### config.mk
export PLATFORM = ihp-sg13g2
export DESIGN_NAME = gpio_iobank
export DESIGN_NICKNAME = d
export VERILOG_FILES = /design/src/rtl/gpio_iobank.sv
export SDC_FILE = /design/constraint.sdc
export NUM_CORES = 1
export LEC_CHECK = 0
export BUFFER_PORTS_ARGS = -buffer_cell sg13g2_buf_1
export CORE_UTILIZATION = 60
export CTS_BUF_LIST = sg13g2_buf_16
export DETAILED_ROUTE_END_ITERATION = 8
export PLACE_DENSITY = 0.95
export SYNTH_ARGS = -nofsm -noshare
export SYNTH_HDL_FRONTEND = slang
export SYNTH_SLANG_ARGS = --single-unit
### constraint.sdc
create_clock -name i_clk -period 2.2 [get_ports i_clk]
set_input_delay 0.33 -clock i_clk [delete_from_list [all_inputs] [get_ports i_clk]]
set_output_delay 0.33 -clock i_clk [all_outputs]
set_load 0.02 [all_outputs]
### src/rtl/gpio_iobank.sv
// gpio_iobank: Wishbone GPIO bank with push-pull/open-drain/input pins, edge capture and interrupt.
// Optional input debounce is enabled by defining GPIO_DEBOUNCE_EN.
module gpio_iobank #(
   parameter int          NPINS       = 16,
   parameter logic [15:0] RESET_OUT   = 16'hffff,
   parameter logic [15:0] RESET_OD    = 16'h0003,
   parameter int          DEBOUNCE_LG = 16
) (
   input  logic             i_clk,
   input  logic             i_rst_n,
   input  logic             i_wb_cyc,
   input  logic             i_wb_stb,
   input  logic             i_wb_we,
   input  logic [1:0]       i_wb_addr,
   input  logic [31:0]      i_wb_data,
   output logic             o_wb_ack,
   output logic             o_wb_stall,
   output logic [31:0]      o_wb_data,
   input  logic [NPINS-1:0] i_pin,
   output logic [NPINS-1:0] o_pin_out,
   output logic [NPINS-1:0] o_pin_oe,
   output logic             o_int
);
   logic [NPINS-1:0] r_out, r_oe, r_od, r_edge, r_ien;
   logic [NPINS-1:0] r_sync1, r_sync2, r_prev;
   logic [1:0]       r_arm;
   logic             r_ack, r_int;
   logic [31:0]      r_rdata;
   logic             w_stb, w_wr;
   logic [NPINS-1:0] w_in, w_lo, w_hi, w_clr, w_set;
   logic             w_arm_step;
   logic [31:0]      w_rd;

   assign w_stb      = i_wb_cyc & i_wb_stb;
   assign w_wr       = w_stb & i_wb_we;
   assign w_lo       = i_wb_data[NPINS-1:0];
   assign w_hi       = i_wb_data[16 +: NPINS];
   assign w_clr      = (w_wr && i_wb_addr == 2'd3) ? w_lo : '0;
   assign w_set      = (r_arm == 2'd3) ? (w_in ^ r_prev) : '0;
   assign o_wb_ack   = r_ack;
   assign o_wb_stall = 1'b0;
   assign o_wb_data  = r_rdata;
   assign o_int      = r_int;
   assign o_pin_out  = ~r_od & r_out;
   assign o_pin_oe   = (r_od & ~r_out) | (~r_od & r_oe);

`ifdef GPIO_DEBOUNCE_EN
   logic [DEBOUNCE_LG-1:0] r_tick_cnt;
   logic [NPINS-1:0]       r_samp, r_deb;
   logic                   w_tick;
   logic [NPINS-1:0]       w_agree;
   assign w_tick     = &r_tick_cnt;
   assign w_agree    = ~(r_samp ^ r_sync2);
   assign w_in       = r_deb;
   assign w_arm_step = w_tick;
   // free-running tick counter; on each tick accept pins whose last two tick samples agree
   always_ff @(posedge i_clk or negedge i_rst_n) begin
      if (!i_rst_n) begin
         r_tick_cnt <= '0;
         r_samp     <= '0;
         r_deb      <= '0;
      end else begin
         r_tick_cnt <= r_tick_cnt + {{(DEBOUNCE_LG-1){1'b0}}, 1'b1};
         if (w_tick) begin
            r_samp <= r_sync2;
            r_deb  <= (r_deb & ~w_agree) | (r_sync2 & w_agree);
         end
      end
   end
`else
   assign w_in       = r_sync2;
   assign w_arm_step = 1'b1;
`endif

   // register read mux, unused upper pin bits read as zero
   always_comb begin
      w_rd = 32'h0;
      case (i_wb_addr)
         2'd0:    w_rd = {16'h0, 16'(r_out)};
         2'd1:    w_rd = {16'(r_od), 16'(r_oe)};
         2'd2:    w_rd = {16'h0, 16'(w_in)};
         default: w_rd = {16'(r_ien), 16'(r_edge)};
      endcase
   end

   // bus response: single-cycle registered ack and read data
   always_ff @(posedge i_clk or negedge i_rst_n) begin
      if (!i_rst_n) begin
         r_ack   <= 1'b0;
         r_rdata <= 32'h0;
      end else begin
         r_ack <= w_stb;
         if (w_stb) r_rdata <= w_rd;
      end
   end

   // control registers; OUT writes are bit-masked by the upper half-word
   always_ff @(posedge i_clk or negedge i_rst_n) begin
      if (!i_rst_n) begin
         r_out <= RESET_OUT[NPINS-1:0];
         r_oe  <= '0;
         r_od  <= RESET_OD[NPINS-1:0];
         r_ien <= '0;
      end else if (w_wr) begin
         if (i_wb_addr == 2'd0) r_out <= (r_out & ~w_hi) | (w_lo & w_hi);
         if (i_wb_addr == 2'd1) begin
            r_oe <= w_lo;
            r_od <= w_hi;
         end
         if (i_wb_addr == 2'd3) r_ien <= w_hi;
      end
   end

   // input synchroniser, edge capture (set beats W1C clear) and interrupt
   always_ff @(posedge i_clk or negedge i_rst_n) begin
      if (!i_rst_n) begin
         r_sync1 <= '0;
         r_sync2 <= '0;
         r_prev  <= '0;
         r_arm   <= 2'd0;
         r_edge  <= '0;
         r_int   <= 1'b0;
      end else begin
         r_sync1 <= i_pin;
         r_sync2 <= r_sync1;
         r_prev  <= w_in;
         if (w_arm_step && r_arm != 2'd3) r_arm <= r_arm + 2'd1;
         r_edge  <= (r_edge & ~w_clr) | w_set;
         r_int   <= |(r_edge & r_ien);
      end
   end
endmodule

# == Word level (Yosys, flattened, before mapping) ==
# Cells that the tools add are included.
# classes
add_sub_neg,1
eq_ne,5
muxes,3
bitwise_logic,17
reduce_logical,6
# ops
operator,n
bitwise AND 16 bit,7
one-hot mux 32 bit (3 select lines),1
inverter 16 bit,4
bitwise OR 16 bit,3
2-to-1 mux 16 bit,2
OR reduction 16 bit,1
bitwise XOR 16 bit,1
== test 2 bit (second input constant),3
AND reduction 2 bit,3
adder 2 x 1 -> 2 bit (second input constant),1
bitwise AND 1 bit,2
== test 2 x 1 -> 1 bit (second input constant),1
logical NOT 2 bit,1
!= test 2 bit (second input constant),1
logical AND 1 bit,1
# totals
reg_bits,164
out_inout_bits,67

# == Longest topological paths before layout ==
# Gate-level depths: netlist of the first run.
# depth
word_depth,7
depth_mapped,6
ltp_nobuf,4

# == Worst setup path before layout of the first run ==
# Ideal clock, no wire load.
# synth_path
path_kind,input to register
from,in i_wb_addr[0]
to,reg r_od[10]
t_arrival_ns,1.015
required_ns,2.078
path_slack_ns,1.064
stages,6
n_path_buf,3
path_cell_list,buf_8 -> nand4_1 -> buf_4 -> nor2_2 -> buf_8 -> mux2_1
# synth_between
elab_chain_len,2
# synth_rtl
element,line_no,rtl
start: declaration,14,"input logic [1:0] i_wb_addr,"
== test 2 x 1 -> 1 bit,106,if (i_wb_addr == 2'd1) begin
AND reduction 2 bit (no source line),-,
end signal: assignment,102,r_od <= RESET_OD[NPINS-1:0];
end signal: assignment,108,r_od <= w_hi;
end: declaration,24,"logic [NPINS-1:0] r_out, r_oe, r_od, r_edge, r_ien;"
# Every way passes these cells.
# A chain may end at the register's enable or synchronous reset.

# == Worst setup path after layout of the first run ==
# layout_path
from,in i_wb_addr[0]
to,reg r_od[7]
# The elaborated chain is that of the path after synthesis.

==> impl_metrics.tcl, run 1 <==
set metrics [dict create \
    synthDistinctLibCells 22 \
    crit_type "in -> reg" \
    fp.dieW_um 179 \
    start_util_pct 62.1 \
    min_from "i_pin[5]" \
    final.setup.worst_slack_ns 0.653 \
    max_stage_delay_ns 0.35 \
    layout.nets 823 \
    cts-resized-gates 0 \
    swShare_pct 19.3 \
    postSynthCellCount 560 \
    worstSkewPairLatency_ns 0.29 \
    status "finished, violations left" \
    cts_buffers 49 \
    via_per_inst 7.09 \
    port_buffers 120 \
    start_kind "input pin" \
    cts_buffer_depth 3 \
    diodes 0 \
    synth_flop_cell "dfrbpq_1" \
    cp.arrival_ns 1.70 \
    internal_power_w 0.00809 \
    cp_slowest_cell "nand4_1" \
    grt_max_degree 17 \
    hold_viol_final 0 \
    r2r_start "r_arm[1]$_DFFE_PN0P_" \
    fp.dieH_um 179 \
    drt_iter0_drc 521 \
    hold_path_end "r_sync1[5]$_DFF_PN0_" \
    cp.required_ns 2.35 \
    skew_ns 0.0115 \
    synthTopCellsByArea "dfrbpq_1 64%, mux2_1 14%, o21ai_1 4.9%" \
    routed_wl_um 29500 \
    syn_to_final_growth_pct 26.3 \
    min_path_cells 1 \
    drv_fanout 1 \
    path_cells "buf_1, nand4_1, buf_1, nor2_2, buf_2, mux2_1" \
    ctsHoldBuffers 0 \
    period_share_pct 70.3 \
    h-tree-depth 5 \
    dieArea_sq_mm 0.0322 \
    synth-seq-cells 164 \
    setup_viol 0 \
    io_pins 122 \
    track_usage_pct 12.4 \
    clock_sinks 164 \
    taps 0 \
    netlist.area_leader.share_pct 64.3 \
    max_freq_mhz 647 \
    dr.pass1.iters 5 \
    fin_tns_setup_ns 0 \
    cp_common_cell "buf_1" \
    vdd_drop_max_uv 4400 \
    yosysTopAreaCell "dfrbpq_1" \
    p_sw_w 0.00194 \
    hp-class "in -> reg" \
    cts_setup_buffers 0 \
    dp_hpwl_um 19800 \
    synth.cell_area_sq_mm 0.0125 \
    fin_util_pct 78.4 \
    rrSetupSlack_ns 1.43 \
    fp-row-count 37 \
    layout-drive-gt1-share_pct 7.79 \
    finalWeightedCongestion 0.531 \
    drv_slew 0 \
    drv_cap 0 \
    p_per_area_mw_per_mm2 635 \
    clk_pin_slew_ns 0.02 \
    syn_avg_cell_area_sq_um 22.3 \
    gr-total-overflow 0 \
    syn_nets 615 \
    cp_max_fo 7 \
    antenna_found_initial 0 \
    r2r-end "r_edge[6]$_DFF_PN0_" \
    dp_slack_ns 0.529 \
    routedWlPerCell_um 38.2 \
    drc 0 \
    pwr-share-seq_pct 46.8 \
    cp-end-kind "register" \
    max-slew-margin-rel_pct 86.8 \
    seq_area_frac_synth_pct 64.3 \
    grt_pass1_wl_um 43500 \
    worst_pin_slew_ns 0.330 \
    vias 5462 \
    core_area_sq_mm 0.0201 \
    r2r_cells 3 \
    leakage_nw 436 \
    cts_tree "done" \
    power_frac_comb_pct 9.3 \
    antenna_left 0 \
    grt_pass1_vias 5383 \
    fin_crit_ns 1.55 \
    ys_warn_count 1 \
    root_buffer "buf_16" \
    violations "max-fanout violations" \
    power_frac_clock_pct 43.9 \
    rsz0062_at_grt "false" \
]
==> metal layers <==
layer   global-route usage [%]  vias up  wire [um]
Metal4                   0.898        2       2210
Metal5                       0        -         31
Metal1                       -     2520          -
Metal3                    17.4      308      11900
Metal2                    33.0     2632      15400
==> layout make-up <==
type,count,area [sq um]
Timing Repair Buffer,189,1380
Fill cell,651,4350
Clock inverter,4,21.8
Inverter,17,92.5
Multi-Input combinational cell,346,4020
Tie cell,1,7.26
Sequential cell,164,8030
Clock buffer,49,2220
==> power groups by stage <==
| stage | clock network [W] | registers [W] | logic, W |
|---|---|---|---|
| 5_1_grt | 0.00455 | 0.00472 | 0.00100 |
| 3_5_place_dp | 0 | 0.00469 | 0.000900 |
| 4_1_cts | 0.00441 | 0.00469 | 0.000935 |
| 3_3_place_gp | 0 | 0.00467 | 0.000863 |
| 6_report | 0.00440 | 0.00469 | 0.000933 |
| 2_1_floorplan | 0 | 0.00466 | 0.000532 |
==> cells in the final DEF, fill, tap and decap left out <==
master,count
a21oi_1,32
a22oi_1,24
and3_1,2
buf_1,182
buf_16,49
buf_2,7
dfrbpq_1,164
inv_1,21
mux2_1,94
nand2_1,33
nand2_2,2
nand2b_1,2
nand3_1,17
nand4_1,3
nor2_1,32
nor2_2,2
nor2b_1,16
o21ai_1,68
or2_1,3
tielo,1
xnor2_1,16
==> state kept, by name, indices dropped and copies added, names as in the netlist <==
register   cells
r_sync1       16
o_int          1
r_arm          2
o_wb_ack       1
r_out         16
r_od          16
r_ien         16
r_edge        16
r_oe          16
r_sync2       16
o_wb_data     32
r_prev        16
==> per-stage QoR <==
stage	hold slack, ns	area (sq um)	instances	total power [W]
finish	0.123	15800	770	0.0100
global route	0.0811	15800	770	0.0103
CTS	0.101	15800	770	0.0100
detailed placement	0.184	13500	717	0.00559
global placement	0.184	13500	717	0.00553
floorplan	0.184	12500	560	0.00520
==> synth_stat cells, types with 5 or more instances <==
library cell,instances
nor2_1,32
nand3_1,17
nand2_1,33
a21oi_1,32
a22oi_1,24
nor2b_1,16
xnor2_1,16
inv_1,17
buf_2,12
buf_1,12
buf_4,5
dfrbpq_1,164
o21ai_1,68
mux2_1,94
==> critical path: cells and delay by family <==
family,cells,cell delay [ns]
and+or+nand+nor,2,0.57
muxes,1,0.21
buffers and inverters,3,0.58
==> how the worst max path moves through the flow <==
stage,startpoint,to,slack [ns],depth (start not counted)
after CTS,i_wb_addr[0],r_od[7]$_DFFE_PN0P_,0.74,6
after global routing,i_wb_addr[0],r_od[7]$_DFFE_PN0P_,0.65,6
after floorplan,i_wb_addr[0],r_od[10]$_DFFE_PN0P_,1.06,6
after global placement,i_wb_addr[0],r_od[14]$_DFFE_PN0P_,0.63,6
final,i_wb_addr[0],r_od[7]$_DFFE_PN0P_,0.65,6
after detailed placement,i_wb_addr[0],r_od[13]$_DFFE_PN0P_,0.53,6
==> kinds of logic (layout without fill, tap and decap cells) <==
kind of cell | Yosys count | after routing | synth area share (%)
AOI/OAI and AO/OA | 124 | 124 | 9.34
muxes | 94 | 94 | 13.6
other | 1 | 1 | 0.0581
xor gates and xnor gates | 16 | 16 | 1.86
buffers and inverters | 49 | 259 | 3.46
DFF | 164 | 164 | 64.3
and+or+nand+nor | 112 | 112 | 7.35
Note: power is estimated with default switching activity, not from simulation.
==> run 2: changes to the inputs <==
--- a/config.mk
+++ b/config.mk
@@ -5,11 +5,12 @@
 export SDC_FILE = /design/constraint.sdc
 export NUM_CORES = 1
 export LEC_CHECK = 0
+export ABC_AREA = 1
 export BUFFER_PORTS_ARGS = -buffer_cell sg13g2_buf_1
-export CORE_UTILIZATION = 60
+export CORE_UTILIZATION = 56
 export CTS_BUF_LIST = sg13g2_buf_16
 export DETAILED_ROUTE_END_ITERATION = 8
-export PLACE_DENSITY = 0.95
+export PLACE_DENSITY = 0.9
 export SYNTH_ARGS = -nofsm -noshare
 export SYNTH_HDL_FRONTEND = slang
 export SYNTH_SLANG_ARGS = --single-unit
==> constraint.sdc (replaced) <==
create_clock -name i_clk -period 1.5 [get_ports i_clk]
set_input_delay 0.225 -clock i_clk [delete_from_list [all_inputs] [get_ports i_clk]]
set_output_delay 0.225 -clock i_clk [all_outputs]
set_load 0.02 [all_outputs]
==> run 2 against run 1 <==
- the flow still finishes with violations (max-fanout violations)
- hold slack got worse by 0.10 ns
- highest routed layer unchanged
- critical endpoint is now o_pin_oe[9]
- largest cell class unchanged
- via count increased by 23%
- cell count increased by 33%
- global-route usage decreased by 0.96 points
- combinational power increased by 38%
- synthesized cell count increased by 40%
- first-iteration DRC count increased by 27%
==> impl_metrics.tcl, run 2 <==
set metrics [dict create \
    synth.cell_area_sq_mm 0.0132 \
    power_frac_comb_pct 8.9 \
    taps 0 \
    track_usage_pct 11.4 \
    grt_max_degree 17 \
    dp.cells 961 \
    internal_power_w 0.0116 \
    hold_viol_final 0 \
    max_freq_mhz 894 \
    p_sw_w 0.00290 \
    cp.arrival_ns 0.89 \
    fin_tns_setup_ns 0 \
    hp-class "in -> reg" \
    final_design_area_no_fill_sq_mm 0.0168 \
    postSynthCellCount 784 \
    r2r-end "r_edge[10]$_DFF_PN0_" \
    dieArea_sq_mm 0.0355 \
    grtUsagemetal4_pct 0.942 \
    cp-end-kind "output port" \
    root_buffer "buf_16" \
    diodes 0 \
    routed_wl_um 30400 \
    vdd_drop_max_uv 23800 \
    swShare_pct 20.0 \
    synth_most_common_cell "nand2_1" \
    power_frac_clock_pct 44.5 \
    synthDistinctLibCells 23 \
    clock_sinks 164 \
    cp-startpoint "r_od[9]$_DFFE_PN0P_" \
    p_total_w 0.0145 \
    layout.nets 1077 \
    clk_pin_slew_ns 0.02 \
    fp.dieH_um 188 \
    vias 6732 \
    cp.required_ns 1.27 \
    rsz0062_at_grt "false" \
    final_cell_mix "196 x buf_1, 183 x nand2_1, 164 x dfrbpq_1, 76 x nor2_1, 75 x inv_1" \
    fin_crit_ns 1.12 \
    syn_to_final_growth_pct 27.2 \
    routedWlPerCell_um 29.7 \
    drv_slew 0 \
    p_per_area_mw_per_mm2 867 \
    netlist.area_leader.share_pct 61.0 \
    r2r_cells 5 \
    drv_cap 0 \
    largest_reg_flops 32 \
    cp_max_fo 5 \
    syn_avg_cell_area_sq_um 16.8 \
    core_area_sq_mm 0.0232 \
    cts_setup_buffers 0 \
    regArea_sq_mm 0.00803 \
    yosysTopAreaCell "dfrbpq_1" \
    cts_buffers 49 \
    syn_nets 839 \
    endpoint "o_pin_oe[9]" \
    pwr-share-seq_pct 46.6 \
    rrSetupSlack_ns 0.68 \
    synthTopCellsByArea "dfrbpq_1 61%, nand2_1 10%, o21ai_1 4.5%" \
    worst_pin_slew_ns 0.268 \
    cts_tree "done" \
    status "finished, violations left" \
    antenna_found_initial 0 \
    cts-resized-gates 0 \
    ctsHoldBuffers 2 \
    grt_pass1_vias 6359 \
    use_metal2_pct 29.1 \
    period_share_pct 74.6 \
    violations "max-fanout violations" \
    place_area_sq_mm 0.0144 \
    port_buffers 120 \
    drc 0 \
    h-tree-depth 5 \
    start_util_pct 56.9 \
    multi_input_area_sq_mm 0.00423 \
    worstSkewPairLatency_ns 0.29 \
    synth-seq-cells 164 \
    fill_cells 915 \
    ys_warn_count 1 \
    cts_buffer_depth 3 \
    grt_busiest_layer "Metal2" \
    antenna_left 0 \
    max-slew-margin-rel_pct 89.3 \
    drv_fanout 1 \
    fp-row-count 40 \
    crit_type "reg -> out" \
    layout-drive-gt1-share_pct 7.32 \
    gr-total-overflow 0 \
    final_common_cell "buf_1" \
    skew_ns 0.00780 \
    dr.pass1.iters 4 \
    drt_iter0_drc 662 \
    leakage_nw 554 \
    grt_pass1_wl_um 46200 \
    finalWeightedCongestion 0.509 \
    yosys-top-cells-count "183 x nand2_1, 164 x dfrbpq_1, 76 x nor2_1" \
    fp.dieW_um 188 \
    finalNonFillerCells 1024 \
    start_kind "register" \
    metal3_usage_pct 17.1 \
    seq_area_frac_synth_pct 61.0 \
    r2r_start "r_arm[1]$_DFFE_PN0P_" \
    setup_viol 0 \
    hold_ws_ns 0.0219 \
    via_per_inst 6.57 \
    synth_flop_cell "dfrbpq_1" \
    io_pins 122 \
    dp_hpwl_um 20500 \
]
[run 2: cell count changes after synthesis, sizes merged, moves of 4 or more]
cell	change
a22oi	-8
nor2	+44
nor3	+4
nand2	+150
a21oi	+26
nor2b	-5
xnor2	-16
nand2b	+8
nand3	+45
inv	+55
nand4	+13
mux2	-92
buf	+7
[run 2: stage by stage]
step                utilization [%]  setup WS [ns]
CTS                            71.8          0.367
detailed placement             62.0          0.242
floorplan                         -          0.571
global placement               62.0          0.280
global route                   72.4          0.295
finish                         72.4          0.381
[run 2: layer usage]
layer | vias to the layer above | routed length [um]
Metal2 | 3127 | 14800
Metal4 | 11 | 2640
Metal1 | 3170 | -
Metal5 | - | 42
Metal3 | 424 | 12900
[run 2: worst min-delay path by stage]
stage / start / end / slack [ns] / cells past startpoint
2_1_floorplan: r_sync1[0]$_DFF_PN0_ / r_sync2[0]$_DFF_PN0_ / 0.18 / 0
3_3_place_gp: r_sync1[10]$_DFF_PN0_ / r_sync2[10]$_DFF_PN0_ / 0.18 / 0
3_5_place_dp: r_sync1[11]$_DFF_PN0_ / r_sync2[11]$_DFF_PN0_ / 0.18 / 0
4_1_cts: i_pin[13] / r_sync1[13]$_DFF_PN0_ / 0.001 / 1
5_1_grt: i_pin[13] / r_sync1[13]$_DFF_PN0_ / 0.002 / 1
6_report: i_pin[0] / r_sync1[0]$_DFF_PN0_ / 0.02 / 1
[run 2: cells by family (layout without fill, tap and decap cells)]
logic type,count (synthesis),in the layout,synth area share (%)
AO/OA/AOI/OAI,139,139,9.79
flip-flops,164,164,61.0
AND/OR/NAND/NOR,367,367,22.0
buffers and inverters,111,351,6.88
other,1,1,0.0551
multiplexers,2,2,0.275
[run 2: power groups by stage]
stage	Combinational, W	Clock [W]	Sequential, W
4_1_cts	0.00128	0.00649	0.00677
5_1_grt	0.00141	0.00668	0.00682
3_5_place_dp	0.00122	0	0.00678
3_3_place_gp	0.00118	0	0.00676
2_1_floorplan	0.000682	0	0.00674
6_report	0.00129	0.00647	0.00678
[run 2: worst max-delay path, stage by stage (launching register included)]
cell and delay (ns):
dfrbpq_1 0.23, nor2_1 0.07, a21oi_1 0.14, buf_1 0.16
[run 2: final cells by class]
cell class	instances	area share (%)
clock buffers	49	13.3
clock inverters	4	0.130
inverters	72	2.35
multi-input cells	508	25.2
flip-flops and latches	164	47.9
tie cells	1	0.0433
repair buffers	226	11.1
